[src/rtl/mmio_uart_tx_pkg.sv]
// Shared types and constants for the memory-mapped UART transmitter.
package mmio_uart_tx_pkg;

    typedef enum logic [1:0] {
        IDLE,
        START,
        DATA,
        STOP
    } tx_state_t;

    // Bit positions inside the status byte returned on a STAT_ADDR read.
    localparam int STAT_BUSY = 0;
    localparam int STAT_FULL = 1;
    localparam int STAT_OVF  = 2;

    // Clocks per serial bit; integer divide, remainder is dropped.
    function automatic int clks_per_bit(input int clk_hz, input int baud);
        return clk_hz / baud;
    endfunction

endpackage

[src/rtl/mmio_uart_tx_if.sv]
// Data-memory store/read path as seen by the UART: the CPU drives address,
// store data and MemWrite; the UART answers with a status byte and a hit flag.
interface mmio_uart_tx_if;
    logic [7:0] address;
    logic [7:0] data_in;
    logic       we;
    logic [7:0] rd_data;
    logic       hit;

    modport master (
        output address,
        output data_in,
        output we,
        input  rd_data,
        input  hit
    );

    modport slave (
        input  address,
        input  data_in,
        input  we,
        output rd_data,
        output hit
    );
endinterface

[src/rtl/mmio_uart_tx_fifo.sv]
// Small synchronous FIFO with a registered head. A push while full is ignored;
// push and pop may happen in the same cycle.
module sync_fifo #(
    parameter  int WIDTH = 8,
    parameter  int DEPTH = 4,
    localparam int PTR_W = $clog2(DEPTH),
    localparam int CNT_W = PTR_W + 1
) (
    input  logic             clk,
    input  logic             rst,
    input  logic             push,
    input  logic             pop,
    input  logic [WIDTH-1:0] din,
    output logic [WIDTH-1:0] dout,
    output logic             full,
    output logic             empty,
    output logic [CNT_W-1:0] count
);

    logic [WIDTH-1:0] mem [DEPTH];
    logic [PTR_W-1:0] wr_ptr;
    logic [PTR_W-1:0] rd_ptr;
    logic [PTR_W-1:0] rd_ptr_nxt;
    logic             do_push;
    logic             do_pop;

    assign full       = (count == CNT_W'(DEPTH));
    assign empty      = (count == '0);
    assign do_push    = push && !full;
    assign do_pop     = pop && !empty;
    assign rd_ptr_nxt = do_pop ? rd_ptr + PTR_W'(1) : rd_ptr;

    // Pointers and occupancy; DEPTH is a power of two so pointers wrap naturally.
    always_ff @(posedge clk) begin
        if (rst) begin
            wr_ptr <= '0;
            rd_ptr <= '0;
            count  <= '0;
        end else begin
            if (do_push) begin
                wr_ptr <= wr_ptr + PTR_W'(1);
            end
            rd_ptr <= rd_ptr_nxt;
            case ({do_push, do_pop})
                2'b10:   count <= count + CNT_W'(1);
                2'b01:   count <= count - CNT_W'(1);
                default: count <= count;
            endcase
        end
    end

    // Storage and head register; a byte written into the slot that becomes the
    // head (FIFO empty after this cycle's pop) is bypassed straight to dout.
    always_ff @(posedge clk) begin
        if (do_push) begin
            mem[wr_ptr] <= din;
        end
        if (do_push && (wr_ptr == rd_ptr_nxt)) begin
            dout <= din;
        end else begin
            dout <= mem[rd_ptr_nxt];
        end
    end

endmodule

[src/rtl/mmio_uart_tx.sv]
// Memory-mapped 8N1 UART transmitter sitting beside the data RAM: stores to
// TX_ADDR queue bytes, a read of STAT_ADDR returns {overflow, full, busy}.
module mmio_uart_tx
    import mmio_uart_tx_pkg::*;
#(
    parameter int         CLK_HZ     = 50_000_000,
    parameter int         BAUD       = 115200,
    parameter int         FIFO_DEPTH = 4,
    parameter logic [7:0] TX_ADDR    = 8'hFF,
    parameter logic [7:0] STAT_ADDR  = 8'hFE
) (
    input  logic           clk,
    input  logic           rst,
    mmio_uart_tx_if.slave  bus,
    output logic           uart_txd,
    output logic           busy
);

    localparam int CLKS_PER_BIT = clks_per_bit(CLK_HZ, BAUD);
    localparam int CNT_W        = (CLKS_PER_BIT > 1) ? $clog2(CLKS_PER_BIT) : 1;
    localparam int FCNT_W       = $clog2(FIFO_DEPTH) + 1;

    tx_state_t          state_q, state_d;
    logic [CNT_W-1:0]   cnt_q, cnt_d;
    logic [2:0]         bit_q, bit_d;
    logic [7:0]         shreg_q, shreg_d;
    logic               txd_d;
    logic               overflow_q;
    logic               bit_end;
    logic               pop;
    logic               push_req;
    logic               clr_req;
    logic [7:0]         fifo_dout;
    logic               fifo_full;
    logic               fifo_empty;
    logic [FCNT_W-1:0]  fifo_count;

    assign push_req = bus.we && (bus.address == TX_ADDR);
    assign clr_req  = bus.we && (bus.address == STAT_ADDR);
    assign bit_end  = (cnt_q == CNT_W'(CLKS_PER_BIT - 1));

    sync_fifo #(
        .WIDTH (8),
        .DEPTH (FIFO_DEPTH)
    ) u_fifo (
        .clk   (clk),
        .rst   (rst),
        .push  (push_req),
        .pop   (pop),
        .din   (bus.data_in),
        .dout  (fifo_dout),
        .full  (fifo_full),
        .empty (fifo_empty),
        .count (fifo_count)
    );

    // Sticky overflow: a store that finds the FIFO full is lost and flagged
    // until software writes the status address.
    always_ff @(posedge clk) begin
        if (rst) begin
            overflow_q <= 1'b0;
        end else if (push_req && fifo_full) begin
            overflow_q <= 1'b1;
        end else if (clr_req) begin
            overflow_q <= 1'b0;
        end
    end

    // Transmit FSM state, baud counter, bit index and the registered line.
    always_ff @(posedge clk) begin
        if (rst) begin
            state_q  <= IDLE;
            cnt_q    <= '0;
            bit_q    <= '0;
            uart_txd <= 1'b1;
        end else begin
            state_q  <= state_d;
            cnt_q    <= cnt_d;
            bit_q    <= bit_d;
            uart_txd <= txd_d;
        end
    end

    // Shift register holds only data, so it is left out of reset.
    always_ff @(posedge clk) begin
        shreg_q <= shreg_d;
    end

    // Next-state logic; the line value follows the state one clock later, and
    // the end of a stop bit pops the next byte directly to avoid an idle gap.
    always_comb begin
        state_d = state_q;
        cnt_d   = cnt_q + CNT_W'(1);
        bit_d   = bit_q;
        shreg_d = shreg_q;
        pop     = 1'b0;
        txd_d   = 1'b1;
        case (state_q)
            IDLE: begin
                cnt_d = '0;
                if (!fifo_empty) begin
                    pop     = 1'b1;
                    shreg_d = fifo_dout;
                    state_d = START;
                end
            end
            START: begin
                txd_d = 1'b0;
                if (bit_end) begin
                    cnt_d   = '0;
                    bit_d   = '0;
                    state_d = DATA;
                end
            end
            DATA: begin
                txd_d = shreg_q[0];
                if (bit_end) begin
                    cnt_d   = '0;
                    shreg_d = {1'b0, shreg_q[7:1]};
                    if (bit_q == 3'd7) begin
                        state_d = STOP;
                    end else begin
                        bit_d = bit_q + 3'd1;
                    end
                end
            end
            STOP: begin
                if (bit_end) begin
                    cnt_d = '0;
                    if (!fifo_empty) begin
                        pop     = 1'b1;
                        shreg_d = fifo_dout;
                        state_d = START;
                    end else begin
                        state_d = IDLE;
                    end
                end
            end
            default: begin
                cnt_d   = '0;
                state_d = IDLE;
            end
        endcase
    end

    assign busy    = (state_q != IDLE) || (fifo_count != '0);
    assign bus.hit = (bus.address == STAT_ADDR);

    // Status byte assembled from registered state.
    always_comb begin
        bus.rd_data            = '0;
        bus.rd_data[STAT_BUSY] = busy;
        bus.rd_data[STAT_FULL] = fifo_full;
        bus.rd_data[STAT_OVF]  = overflow_q;
    end

endmodule

[src/flat_wrapper.sv]
// flat-port wrapper written by rule: the top's interface ports become plain ports
module mmio_uart_tx_flat import mmio_uart_tx_pkg::*;
#(
    parameter int         CLK_HZ     = 50_000_000,
    parameter int         BAUD       = 115200,
    parameter int         FIFO_DEPTH = 4,
    parameter logic [7:0] TX_ADDR    = 8'hFF,
    parameter logic [7:0] STAT_ADDR  = 8'hFE
)
  (clk, rst, uart_txd, busy, bus_address, bus_data_in, bus_we, bus_rd_data, bus_hit);
  mmio_uart_tx_if bus_i ();
  input  logic clk;
  input  logic rst;
  output logic uart_txd;
  output logic busy;
  input wire logic [$bits(bus_i.address)-1:0] bus_address;
  input wire logic [$bits(bus_i.data_in)-1:0] bus_data_in;
  input wire logic [$bits(bus_i.we)-1:0] bus_we;
  output wire logic [$bits(bus_i.rd_data)-1:0] bus_rd_data;
  output wire logic [$bits(bus_i.hit)-1:0] bus_hit;
  assign bus_i.address = bus_address;
  assign bus_i.data_in = bus_data_in;
  assign bus_i.we = bus_we;
  assign bus_rd_data = bus_i.rd_data;
  assign bus_hit = bus_i.hit;
  mmio_uart_tx #(.CLK_HZ(CLK_HZ), .BAUD(BAUD), .FIFO_DEPTH(FIFO_DEPTH), .TX_ADDR(TX_ADDR), .STAT_ADDR(STAT_ADDR)) u_core (.clk(clk), .rst(rst), .bus(bus_i), .uart_txd(uart_txd), .busy(busy));
endmodule
[config.mk]
export PLATFORM = ihp-sg13g2
export DESIGN_NAME = mmio_uart_tx_flat
export DESIGN_NICKNAME = d
export VERILOG_FILES = /design/src/rtl/mmio_uart_tx_pkg.sv /design/src/rtl/mmio_uart_tx_if.sv /design/src/rtl/mmio_uart_tx_fifo.sv /design/src/rtl/mmio_uart_tx.sv /design/src/flat_wrapper.sv
export SDC_FILE = /design/constraint.sdc
export NUM_CORES = 1
export LEC_CHECK = 0
export ABC_AREA = 1
export ABC_CLOCK_PERIOD_IN_PS = 1970
export BUFFER_PORTS_ARGS = -buffer_cell sg13g2_buf_1
export CAP_MARGIN = 20
export CORE_ASPECT_RATIO = 1.2
export CORE_MARGIN = 22
export CORE_UTILIZATION = 34
export DETAILED_ROUTE_END_ITERATION = 6
export MAX_ROUTING_LAYER = Metal4
export PLACE_DENSITY = 0.52
export SYNTH_ARGS = -nofsm -noshare
export SYNTH_HDL_FRONTEND = slang
export SYNTH_HIERARCHICAL = 1
export SYNTH_SLANG_ARGS = --single-unit
export TNS_END_PERCENT = 50
[constraint.sdc]
create_clock -name clk -period 1.97 [get_ports clk]
set_clock_uncertainty 0.05 [all_clocks]
set_input_delay 0.591 -clock clk [delete_from_list [all_inputs] [get_ports clk]]
set_output_delay 0.591 -clock clk [all_outputs]
set_load 0.01 [all_outputs]
### After elaboration in Yosys (flattened, before gate mapping)

Memories as Yosys holds them, arrays and structs flattened. A register that Yosys moved wholly into a read port is not among the register bits.
Index checks and enable logic that the tools add are counted.

| operators by class | value |
|---|---|
| equal/unequal tests | 16 |
| add/subtract/negate cells | 6 |
| reductions and logical operators | 20 |
| muxes and demuxes | 27 |

Operators by type and width:

| operator | number |
|---|---|
| two-way mux 8 bit | 3 |
| case mux 8 bit (3 select lines) | 1 |
| case mux 9 bit (2 select lines) | 1 |
| equality test 8 bit (second input constant) | 2 |
| two-way mux 2 bit | 6 |
| case mux 3 bit (2 select lines) | 2 |
| adder 9 x 1 -> 9 bit (second input constant) | 1 |
| equality test 9 bit (second input constant) | 1 |
| two-way mux 3 bit | 3 |
| two-way mux 9 bit | 1 |
| != test 2 x 1 -> 1 bit (second input constant) | 4 |
| case mux 2 bit (4 select lines) | 1 |
| nonzero test 2 bit | 4 |
| two-way mux 1 bit | 7 |
| adder 3 x 1 -> 3 bit (second input constant) | 2 |
| equality test 2 bit (second input constant) | 3 |
| equality test 3 bit (second input constant) | 2 |
| nonzero test 3 bit | 2 |
| logical AND 1 bit | 5 |
| AND reduction 5 bit | 1 |
| adder 2 x 1 -> 2 bit (second input constant) | 2 |
| equality test 2 x 1 -> 1 bit (second input constant) | 2 |
| != test 2 bit (second input constant) | 2 |
| case mux 1 bit (2 select lines) | 2 |
| 8 further kinds | 9 |

| word-level totals | value |
|---|---|
| memory bits (writable) | 32 |
| flip-flop bits (word level) | 31 |
| output and inout port bits | 11 |
| memories kept | 1 |
| word-level logic and storage cells | 79 |

Memory list:

| name | depth | bits a word | rd ports | clocked after Yosys merged registers in | wr ports | RTL line | text |
|---|---|---|---|---|---|---|---|
| u_core.u_fifo.mem | 4 | 8 | 1 | 1 | 1 | mmio_uart_tx_fifo.sv:20 | `logic [WIDTH-1:0] mem [DEPTH];` |

### Logic depth before layout (Yosys ltp)

Gate-level depths: netlist of the first run.

| logic depth | value |
|---|---|
| word-level depth | 7 |
| depth in mapped cells | 13 |
| mapped depth without buffers | 13 |

### Cells and area by module

The synthesis of the first run kept the hierarchy.

By module, submodules not included:

| module | instances | area an instance (um2) | cells each | sequential area each (um2) |
|---|---|---|---|---|
| sync_fifo | 1 | 3,577.7 | 215 | 2,008.5 |
| mmio_uart_tx | 1 | 2,585.5 | 186 | 1,175.7 |

### Worst setup path after synthesis of the first run

OpenSTA, ideal clock, no wires.

| timing path | value |
|---|---|
| path kind | input to register |
| start point | input bus_address[1] |
| end point | memory u_core.u_fifo.mem[1][0] |
| cell stages on the path | 11 |
| arrival | 1,456 ps |
| library setup time | 126 ps |
| slack | 337 ps |
| path buffers | 2 |
| cells stage by stage | nand2_1 nor2_1 and2_1 inv_1 nor2_1 inv_1 a21oi_2 nand3_1 buf_4 buf_16 o21ai_1 |

| between the ends | value |
|---|---|
| word-level cells in the longest chain between the ends | 5 |

RTL lines:

| item | RTL line | text |
|---|---|---|
| from (decl) | flat_wrapper.sv:16 | `input wire logic [$bits(bus_i.address)-1:0] bus_address;` |
| equality test 8 bit | mmio_uart_tx.sv:38 | `assign push_req = bus.we && (bus.address == TX_ADDR);` |
| logical AND 1 bit | mmio_uart_tx.sv:38 |  |
| net u_core.push_req | mmio_uart_tx.sv:31 | `logic push_req;` |
| logical AND 1 bit | mmio_uart_tx_fifo.sv:29 | `assign do_push = push && !full;` |
| two-way mux 1 bit | mmio_uart_tx_fifo.sv:55 | `if (do_push) begin` |
| two-way mux 1 bit (implied by the code) | mmio_uart_tx_fifo.sv:56 | `mem[wr_ptr] <= din;` |
| to (decl) | mmio_uart_tx_fifo.sv:20 |  |

The timed path passes the listed nets, and every way through them passes these cells.

### Worst setup path in the final report of the first run

| timing path | value |
|---|---|
| start point | input bus_address[1] |
| end point | output bus_hit |

| between the ends | value |
|---|---|
| word-level cells in the longest chain between the ends | 1 |

RTL lines:

| item | RTL line | text |
|---|---|---|
| equality test 8 bit | mmio_uart_tx.sv:147 | `assign bus.hit = (bus.address == STAT_ADDR);` |
| to (decl) | flat_wrapper.sv:20 | `output wire logic [$bits(bus_i.hit)-1:0] bus_hit;` |

Every way passes these cells.

==> results of run 1 <==
cell usage after synthesis:
cell / n / area [sq um]
xnor2_1: 2 / 29.0
buf_2: 2 / 18.1
nor2b_1: 4 / 36.3
inv_2: 3 / 21.8
and2_1: 2 / 18.1
buf_1: 10 / 72.6
o21ai_1: 47 / 426
nor3_1: 7 / 63.5
or2_1: 1 / 9.07
tiehi: 2 / 14.5
nand3_1: 11 / 99.8
nor2_1: 23 / 167
buf_4: 7 / 102
inv_1: 39 / 212
inv_4: 3 / 32.7
nand2_1: 74 / 537
a21oi_2: 1 / 14.5
buf_8: 4 / 94.3
nand2_2: 37 / 403
dfrbpq_1: 65 / 3180
xor2_1: 2 / 29.0
tielo: 1 / 7.26
a22oi_1: 8 / 86.8
nor2_2: 6 / 65.3
a21oi_1: 29 / 263
buf_16: 1 / 45.4
nand4_1: 9 / 98.0
and3_1: 1 / 12.7
worst reg2reg max path, stage by stage, from the launching register on:
cell and delay, ns:
dfrbpq_1 0.22, nand2_2 0.06, nor2_2 0.05, nand3_1 0.16, nand2_1 0.08, nand2_1 0.08
nor2_1 0.12, nand2_2 0.14, nor2_2 0.09, nand2_1 0.08, nand2_1 0.04, nand2_1 0.05
nor2b_1 0.07
metal layers:
metal | GRT usage [%] | share of wire [%] | vias to the layer above
Metal3 | 6.92 | 42 | 12
Metal4 | 0 | 0.33 | 0
Metal5 | - | 0 | -
Metal2 | 11.8 | 58 | 1111
Metal1 | - | - | 1500
power by group:
part | total (mW) | internal [mW] | switching (mW)
Sequential | 1.89 | 1.86 | 0.0277
Clock | 1.73 | 1.24 | 0.494
Combinational | 0.380 | 0.106 | 0.274
Total | 4.00 | 3.20 | 0.796
cell families after synthesis:
kind of cell,after synthesis,synth area share [%]
and+or+nand+nor,175,24.5
AOI/OAI and AO/OA,85,12.8
buffers and inverters,69,9.71
xor gates and xnor gates,4,0.942
other,3,0.353
DFF,65,51.7
layout make-up:
type / instances / share of cell area [%]
inverters: 45 / 3.55
flip-flops and latches: 65 / 42.3
multi-input cells: 264 / 31.4
tie cells: 70 / 6.76
clock buffers: 17 / 9.96
repair buffers: 48 / 4.95
clock inverters: 15 / 1.09
metrics by stage:
| stage | power, mW | cell area, sq um | std cells |
|---|---|---|---|
| after detailed placement | 2.29 | 6690 | 492 |
| after floorplan | 2.22 | 6650 | 468 |
| after global placement | 2.29 | 6690 | 492 |
| after global routing | 4.16 | 7520 | 524 |
| after CTS | 4.04 | 7520 | 524 |
| final | 4.00 | 7520 | 524 |
sequential cells by signal, indices dropped and copies added, names as in the netlist, named ones only:
register,flops
u_core/shreg_q,8
u_core/cnt_q,9
u_core/u_fifo/mem,32
u_core/uart_txd,1
u_core/bit_q,3
u_core/state_q,2
u_core/u_fifo/rd_ptr,2
u_core/u_fifo/wr_ptr,2
u_core/overflow_q,1
u_core/u_fifo/count,3
worst max path at each step:
stage | startpoint | to | slack (ns)
6_report | bus_address[1] | bus_hit | 0.27
5_1_grt | bus_address[1] | bus_hit | 0.18
4_1_cts | bus_address[1] | bus_hit | 0.27
3_5_place_dp | bus_address[1] | u_core/u_fifo/mem[0][1]$_DFFE_PP_ | 0.11
3_3_place_gp | bus_address[1] | u_core/u_fifo/mem[1][7]$_DFFE_PP_ | 0.14
2_1_floorplan | bus_address[1] | u_core/u_fifo/mem[1][0]$_DFFE_PP_ | 0.34
==> results_dict.tcl, run 1 <==
set metrics [dict create \
    status "complete, but fails checks" \
    violations "fanout limit" \
    numPortBuffers 24 \
    timing_hold_violations_final 0 \
    rsz0062_at_grt "no" \
    register_area_sq_um 3180 \
    pre_cts_ws_ns 0.114 \
    synth_cell_types 28 \
    rr_endpoint "u_core/u_fifo/count[2]$_SDFFE_PP0P_" \
    dr.pass1.iters 4 \
    path_class "in -> out" \
    hp-start "u_core/bit_q[1]$_SDFFE_PP0P_" \
    reg2reg_depth 12 \
    clock.fmax_mhz 589 \
    antenna_found_initial 0 \
    metal2Wirelength_um 5550 \
    slowest_stage "and2_1" \
    root_buffer "buf_8" \
    drv_fanout 1 \
    start_util_pct 35.1 \
    min_path_cells 2 \
    dr_wl_metal3_um 4050 \
    critical_path.max_stage_delay_ns 0.10 \
    die_w_um 167 \
    ys_ff_latch 65 \
    powerDensity_nw_per_um2 532 \
    postCtsSetupBuffers 0 \
    arrival_ns 1.06 \
    leakagePower_nw 657 \
    vias 2623 \
    wire_per_inst_um 18.4 \
    clockBufferDepth 2 \
    grt_max_degree 17 \
    core_sq_um 17600 \
    cp.required_ns 1.33 \
    setup_viol 0 \
    setup-tns-final_ns 0 \
    drv_cap 0 \
    crit_cells 7 \
    layout_common_cells "74 x nand2_1, 65 x dfrbpq_1, 65 x tiehi" \
    synth_cells 401 \
    r2r_slack_ns 0.56 \
    crit_path_cell_trace "buf_1, nand2_1, nor2_1, and2_1, inv_1, nor2_1, buf_1" \
    worstReg2RegStart "u_core/cnt_q[7]$_SDFF_PP0_" \
    track_usage_pct 6.29 \
    synth-warning-count 5 \
    min_period_over_period_pct 86.2 \
    cts.sinks 65 \
    num-fill-cells 1131 \
    yosysSeqAreaShare_pct 51.7 \
    remaining_drc_errors 0 \
    netlist_area_sq_um 6160 \
    min_path_type "reg -> reg" \
    finalWorstSetupSlack_ns 0.272 \
    critPathBufInv 3 \
    period_minus_slack_ns 1.70 \
    cp_max_fo 2 \
    vias_per_cell 5.01 \
    gp_congestion 0.595 \
    diodes 0 \
    drt-total-wl_um 9630 \
    crit_family "simple AND/OR/NAND/NOR gates" \
    die-area_sq_um 32000 \
    layout.cells.most_common "nand2_1" \
    grt_pass1_wl_um 16400 \
    drtIter0Drc 110 \
    tightest_slew_ns 0.495 \
    die_h_um 191 \
    end_kind "output pin" \
    holdPathEnd "u_core/bit_q[1]$_SDFFE_PP0P_" \
    finalMaxSlewViolations 0 \
    cts-hold-fix-buffers 0 \
    routed-wl-metal4_um 32 \
    taps 0 \
    io_pins 30 \
    grt_pass1_vias 2798 \
    final_layout_size_suffix_gt1_share_pct 13.5 \
    antenna_left 0 \
    syn2layout_area_growth_pct 22.0 \
    cts_buffers 17 \
    fin_util_pct 42.8 \
    hold_ws_ns 0.233 \
    path_clk_slew_ns 0.03 \
    dp_hpwl_um 7450 \
    grt_remaining_overflow 0 \
    cts-resized-gates 0 \
    multiInputGateArea_sq_um 2360 \
    crit_path_start_kind "primary input" \
    avgSynthCellArea_sq_um 15.4 \
    cts_tree "done" \
    row_count 38 \
    final_nets 530 \
    h-tree-depth 4 \
    relSlewSlack_pct 80.3 \
    insertion_delay_ns 0.29 \
    irDropWorstVdd_mv 7.92 \
]
(Power assumes the default switching activity.)
==> inputs of run 2 (changes only) <==
--- a/config.mk
+++ b/config.mk
@@ -7,14 +7,13 @@
 export LEC_CHECK = 0
 export ABC_AREA = 1
 export ABC_CLOCK_PERIOD_IN_PS = 1970
-export BUFFER_PORTS_ARGS = -buffer_cell sg13g2_buf_1
-export CAP_MARGIN = 20
 export CORE_ASPECT_RATIO = 1.2
 export CORE_MARGIN = 22
 export CORE_UTILIZATION = 34
 export DETAILED_ROUTE_END_ITERATION = 6
+export DONT_BUFFER_PORTS = 1
 export MAX_ROUTING_LAYER = Metal4
-export PLACE_DENSITY = 0.52
+export PLACE_DENSITY = 0.5
 export SYNTH_ARGS = -nofsm -noshare
 export SYNTH_HDL_FRONTEND = slang
 export SYNTH_HIERARCHICAL = 1
==> run 2 against run 1 <==
Against the previous run: non-clock buffer count down 27; the flow still finishes with violations (fanout limit); worst hold slack better by 0.0057 ns; cell count down 5.2%; largest cell class unchanged; sequential power about the same; core utilization down 1.1 points; die area unchanged; routed wire length up 1.0%; via count down 3.2%; global-route usage down 0.086 points; fmax up 5.1%; first-iteration DRC count down 38%.
==> results_dict.tcl, run 2 (synthesis gave the netlist of run 1 again) <==
set metrics [dict create \
    slowest_stage "and2_1" \
    internal_power_mw 3.19 \
    core_sq_um 17600 \
    grt_pass1_wl_um 15900 \
    drv_fanout 1 \
    tightest_slew_ns 0.491 \
    clkPwrFrac_pct 43.5 \
    cp.required_ns 1.33 \
    path_clk_slew_ns 0.03 \
    status "complete, but fails checks" \
    postCtsSetupBuffers 0 \
    crit_family "simple AND/OR/NAND/NOR gates" \
    comb_power_share_pct 8.7 \
    die_h_um 191 \
    final_layout_size_suffix_gt1_share_pct 14.5 \
    setup_viol 0 \
    track_usage_pct 6.21 \
    powerDensity_nw_per_um2 542 \
    die-area_sq_um 32000 \
    drv_cap 0 \
    vias 2540 \
    rsz0062_at_grt "no" \
    remaining_drc_errors 0 \
    die_w_um 167 \
    leakagePower_nw 670 \
    antenna_left 0 \
    cts-resized-gates 0 \
    diodes 0 \
    h-tree-depth 4 \
    cts.sinks 65 \
    crit_path_cell_trace "nand2_1, nor2_1, and2_1, inv_1, nor2_1" \
    root_buffer "buf_8" \
    drt-total-wl_um 9730 \
    cp_max_fo 2 \
    insertion_delay_ns 0.30 \
    syn2layout_area_growth_pct 18.8 \
    path_class "in -> out" \
    setup-tns-final_ns 0 \
    min_period_over_period_pct 82.0 \
    layout.cells.most_common "nand2_1" \
    p_sw_mw 0.778 \
    drtIter0Drc 68 \
    irDropWorstVdd_mv 5.84 \
    pre_cts_ws_ns 0.137 \
    finalMaxSlewViolations 0 \
    arrival_ns 0.97 \
    register_area_sq_um 3180 \
    start_util_pct 35.1 \
    clock.fmax_mhz 619 \
    multiInputGateArea_sq_um 2360 \
    min_path_type "reg -> reg" \
    largestRegisters "u_core/u_fifo/mem: 32 flops, u_core/cnt_q: 9 flops, u_core/shreg_q: 8 flops" \
    taps 0 \
    wire_per_inst_um 19.6 \
    grt_pass1_vias 2715 \
    swShare_pct 19.6 \
    timing_hold_violations_final 0 \
    crit_top_cell "nor2_1" \
    critPathBufInv 1 \
    cts-hold-fix-buffers 0 \
    clockBufferDepth 2 \
    pwr-share-seq_pct 47.7 \
    cts_buffers 17 \
    antenna_found_initial 0 \
    numPortBuffers 0 \
    relSlewSlack_pct 80.4 \
    num-fill-cells 1119 \
    layout_common_cells "74 x nand2_1, 65 x dfrbpq_1, 65 x tiehi" \
    period_minus_slack_ns 1.62 \
    grt_max_degree 17 \
    vias_per_cell 5.11 \
    gp_congestion 0.589 \
    top_register "u_core/u_fifo/mem" \
    io_pins 30 \
    crit_path_start_kind "primary input" \
    end_kind "output pin" \
    violations "fanout limit" \
    critical_path.max_stage_delay_ns 0.11 \
    grt_remaining_overflow 0 \
    largest_reg_flops 32 \
    dp_hpwl_um 7470 \
    final_nets 503 \
    finalWorstSetupSlack_ns 0.354 \
    cts_tree "done" \
    row_count 38 \
    dr.pass1.iters 4 \
]
-- run 2: through the flow --
| step | cells | util (%) | power [mW] | instance area, sq um | hold slack [ns] |
|---|---|---|---|---|---|
| 4_1_cts | 497 | 41.6 | 4.01 | 7320 | 0.241 |
| 5_1_grt | 497 | 41.6 | 4.12 | 7320 | 0.251 |
| 2_1_floorplan | 468 | - | 2.22 | 6650 | 0.212 |
| 3_5_place_dp | 465 | 36.9 | 2.26 | 6490 | 0.233 |
| 6_report | 497 | 41.6 | 3.97 | 7320 | 0.238 |
| 3_3_place_gp | 465 | 36.9 | 2.26 | 6490 | 0.227 |
-- run 2: power groups by stage --
stage	Combinational [mW]	Clock, mW	Sequential, mW
6_report	0.346	1.73	1.89
2_1_floorplan	0.323	0	1.90
5_1_grt	0.396	1.82	1.90
3_3_place_gp	0.348	0	1.91
4_1_cts	0.348	1.77	1.89
3_5_place_dp	0.347	0	1.91
-- run 2: worst paths after layout --
| kind | startpoint | end | slack (ns) | cells after the start |
|---|---|---|---|---|
| worst max-delay path | bus_address[1] | bus_hit | 0.35 | 5 |
| worst min-delay path | u_core/shreg_q[4]$_DFFE_PP_ | u_core/shreg_q[4]$_DFFE_PP_ | 0.24 | 2 |
| worst max register to register | u_core/cnt_q[7]$_SDFF_PP0_ | u_core/u_fifo/count[0]$_SDFFE_PP0P_ | 0.51 | 10 |
| worst min register to register | u_core/shreg_q[4]$_DFFE_PP_ | u_core/shreg_q[4]$_DFFE_PP_ | 0.24 | 2 |
-- run 2: final cells by class --
cell class              count  share of cell area (%)
clock buffers              17                    10.2
clock inverters            15                    1.12
multi-input cells         264                    32.2
tie cells                  70                    6.94
repair buffers             21                    2.35
flip-flops and latches     65                    43.5
inverters                  45                    3.64
-- run 2: metal layers --
metal	vias to the layer above	GRT usage (%)	wire, um
Metal1	1446	-	-
Metal5	-	-	0
Metal2	1077	11.8	5760
Metal4	0	0	62
Metal3	17	6.71	3910
-- run 2: worst reg2reg max path: stages (launching register included) --
cell and delay (ns):
dfrbpq_1 0.22, nand2_2 0.07, nor2_2 0.06, nand3_1 0.20
nand2_1 0.09, nand2_1 0.08, nor2_1 0.11, nand2_2 0.13
xnor2_1 0.16, xor2_1 0.12, nor2_1 0.05
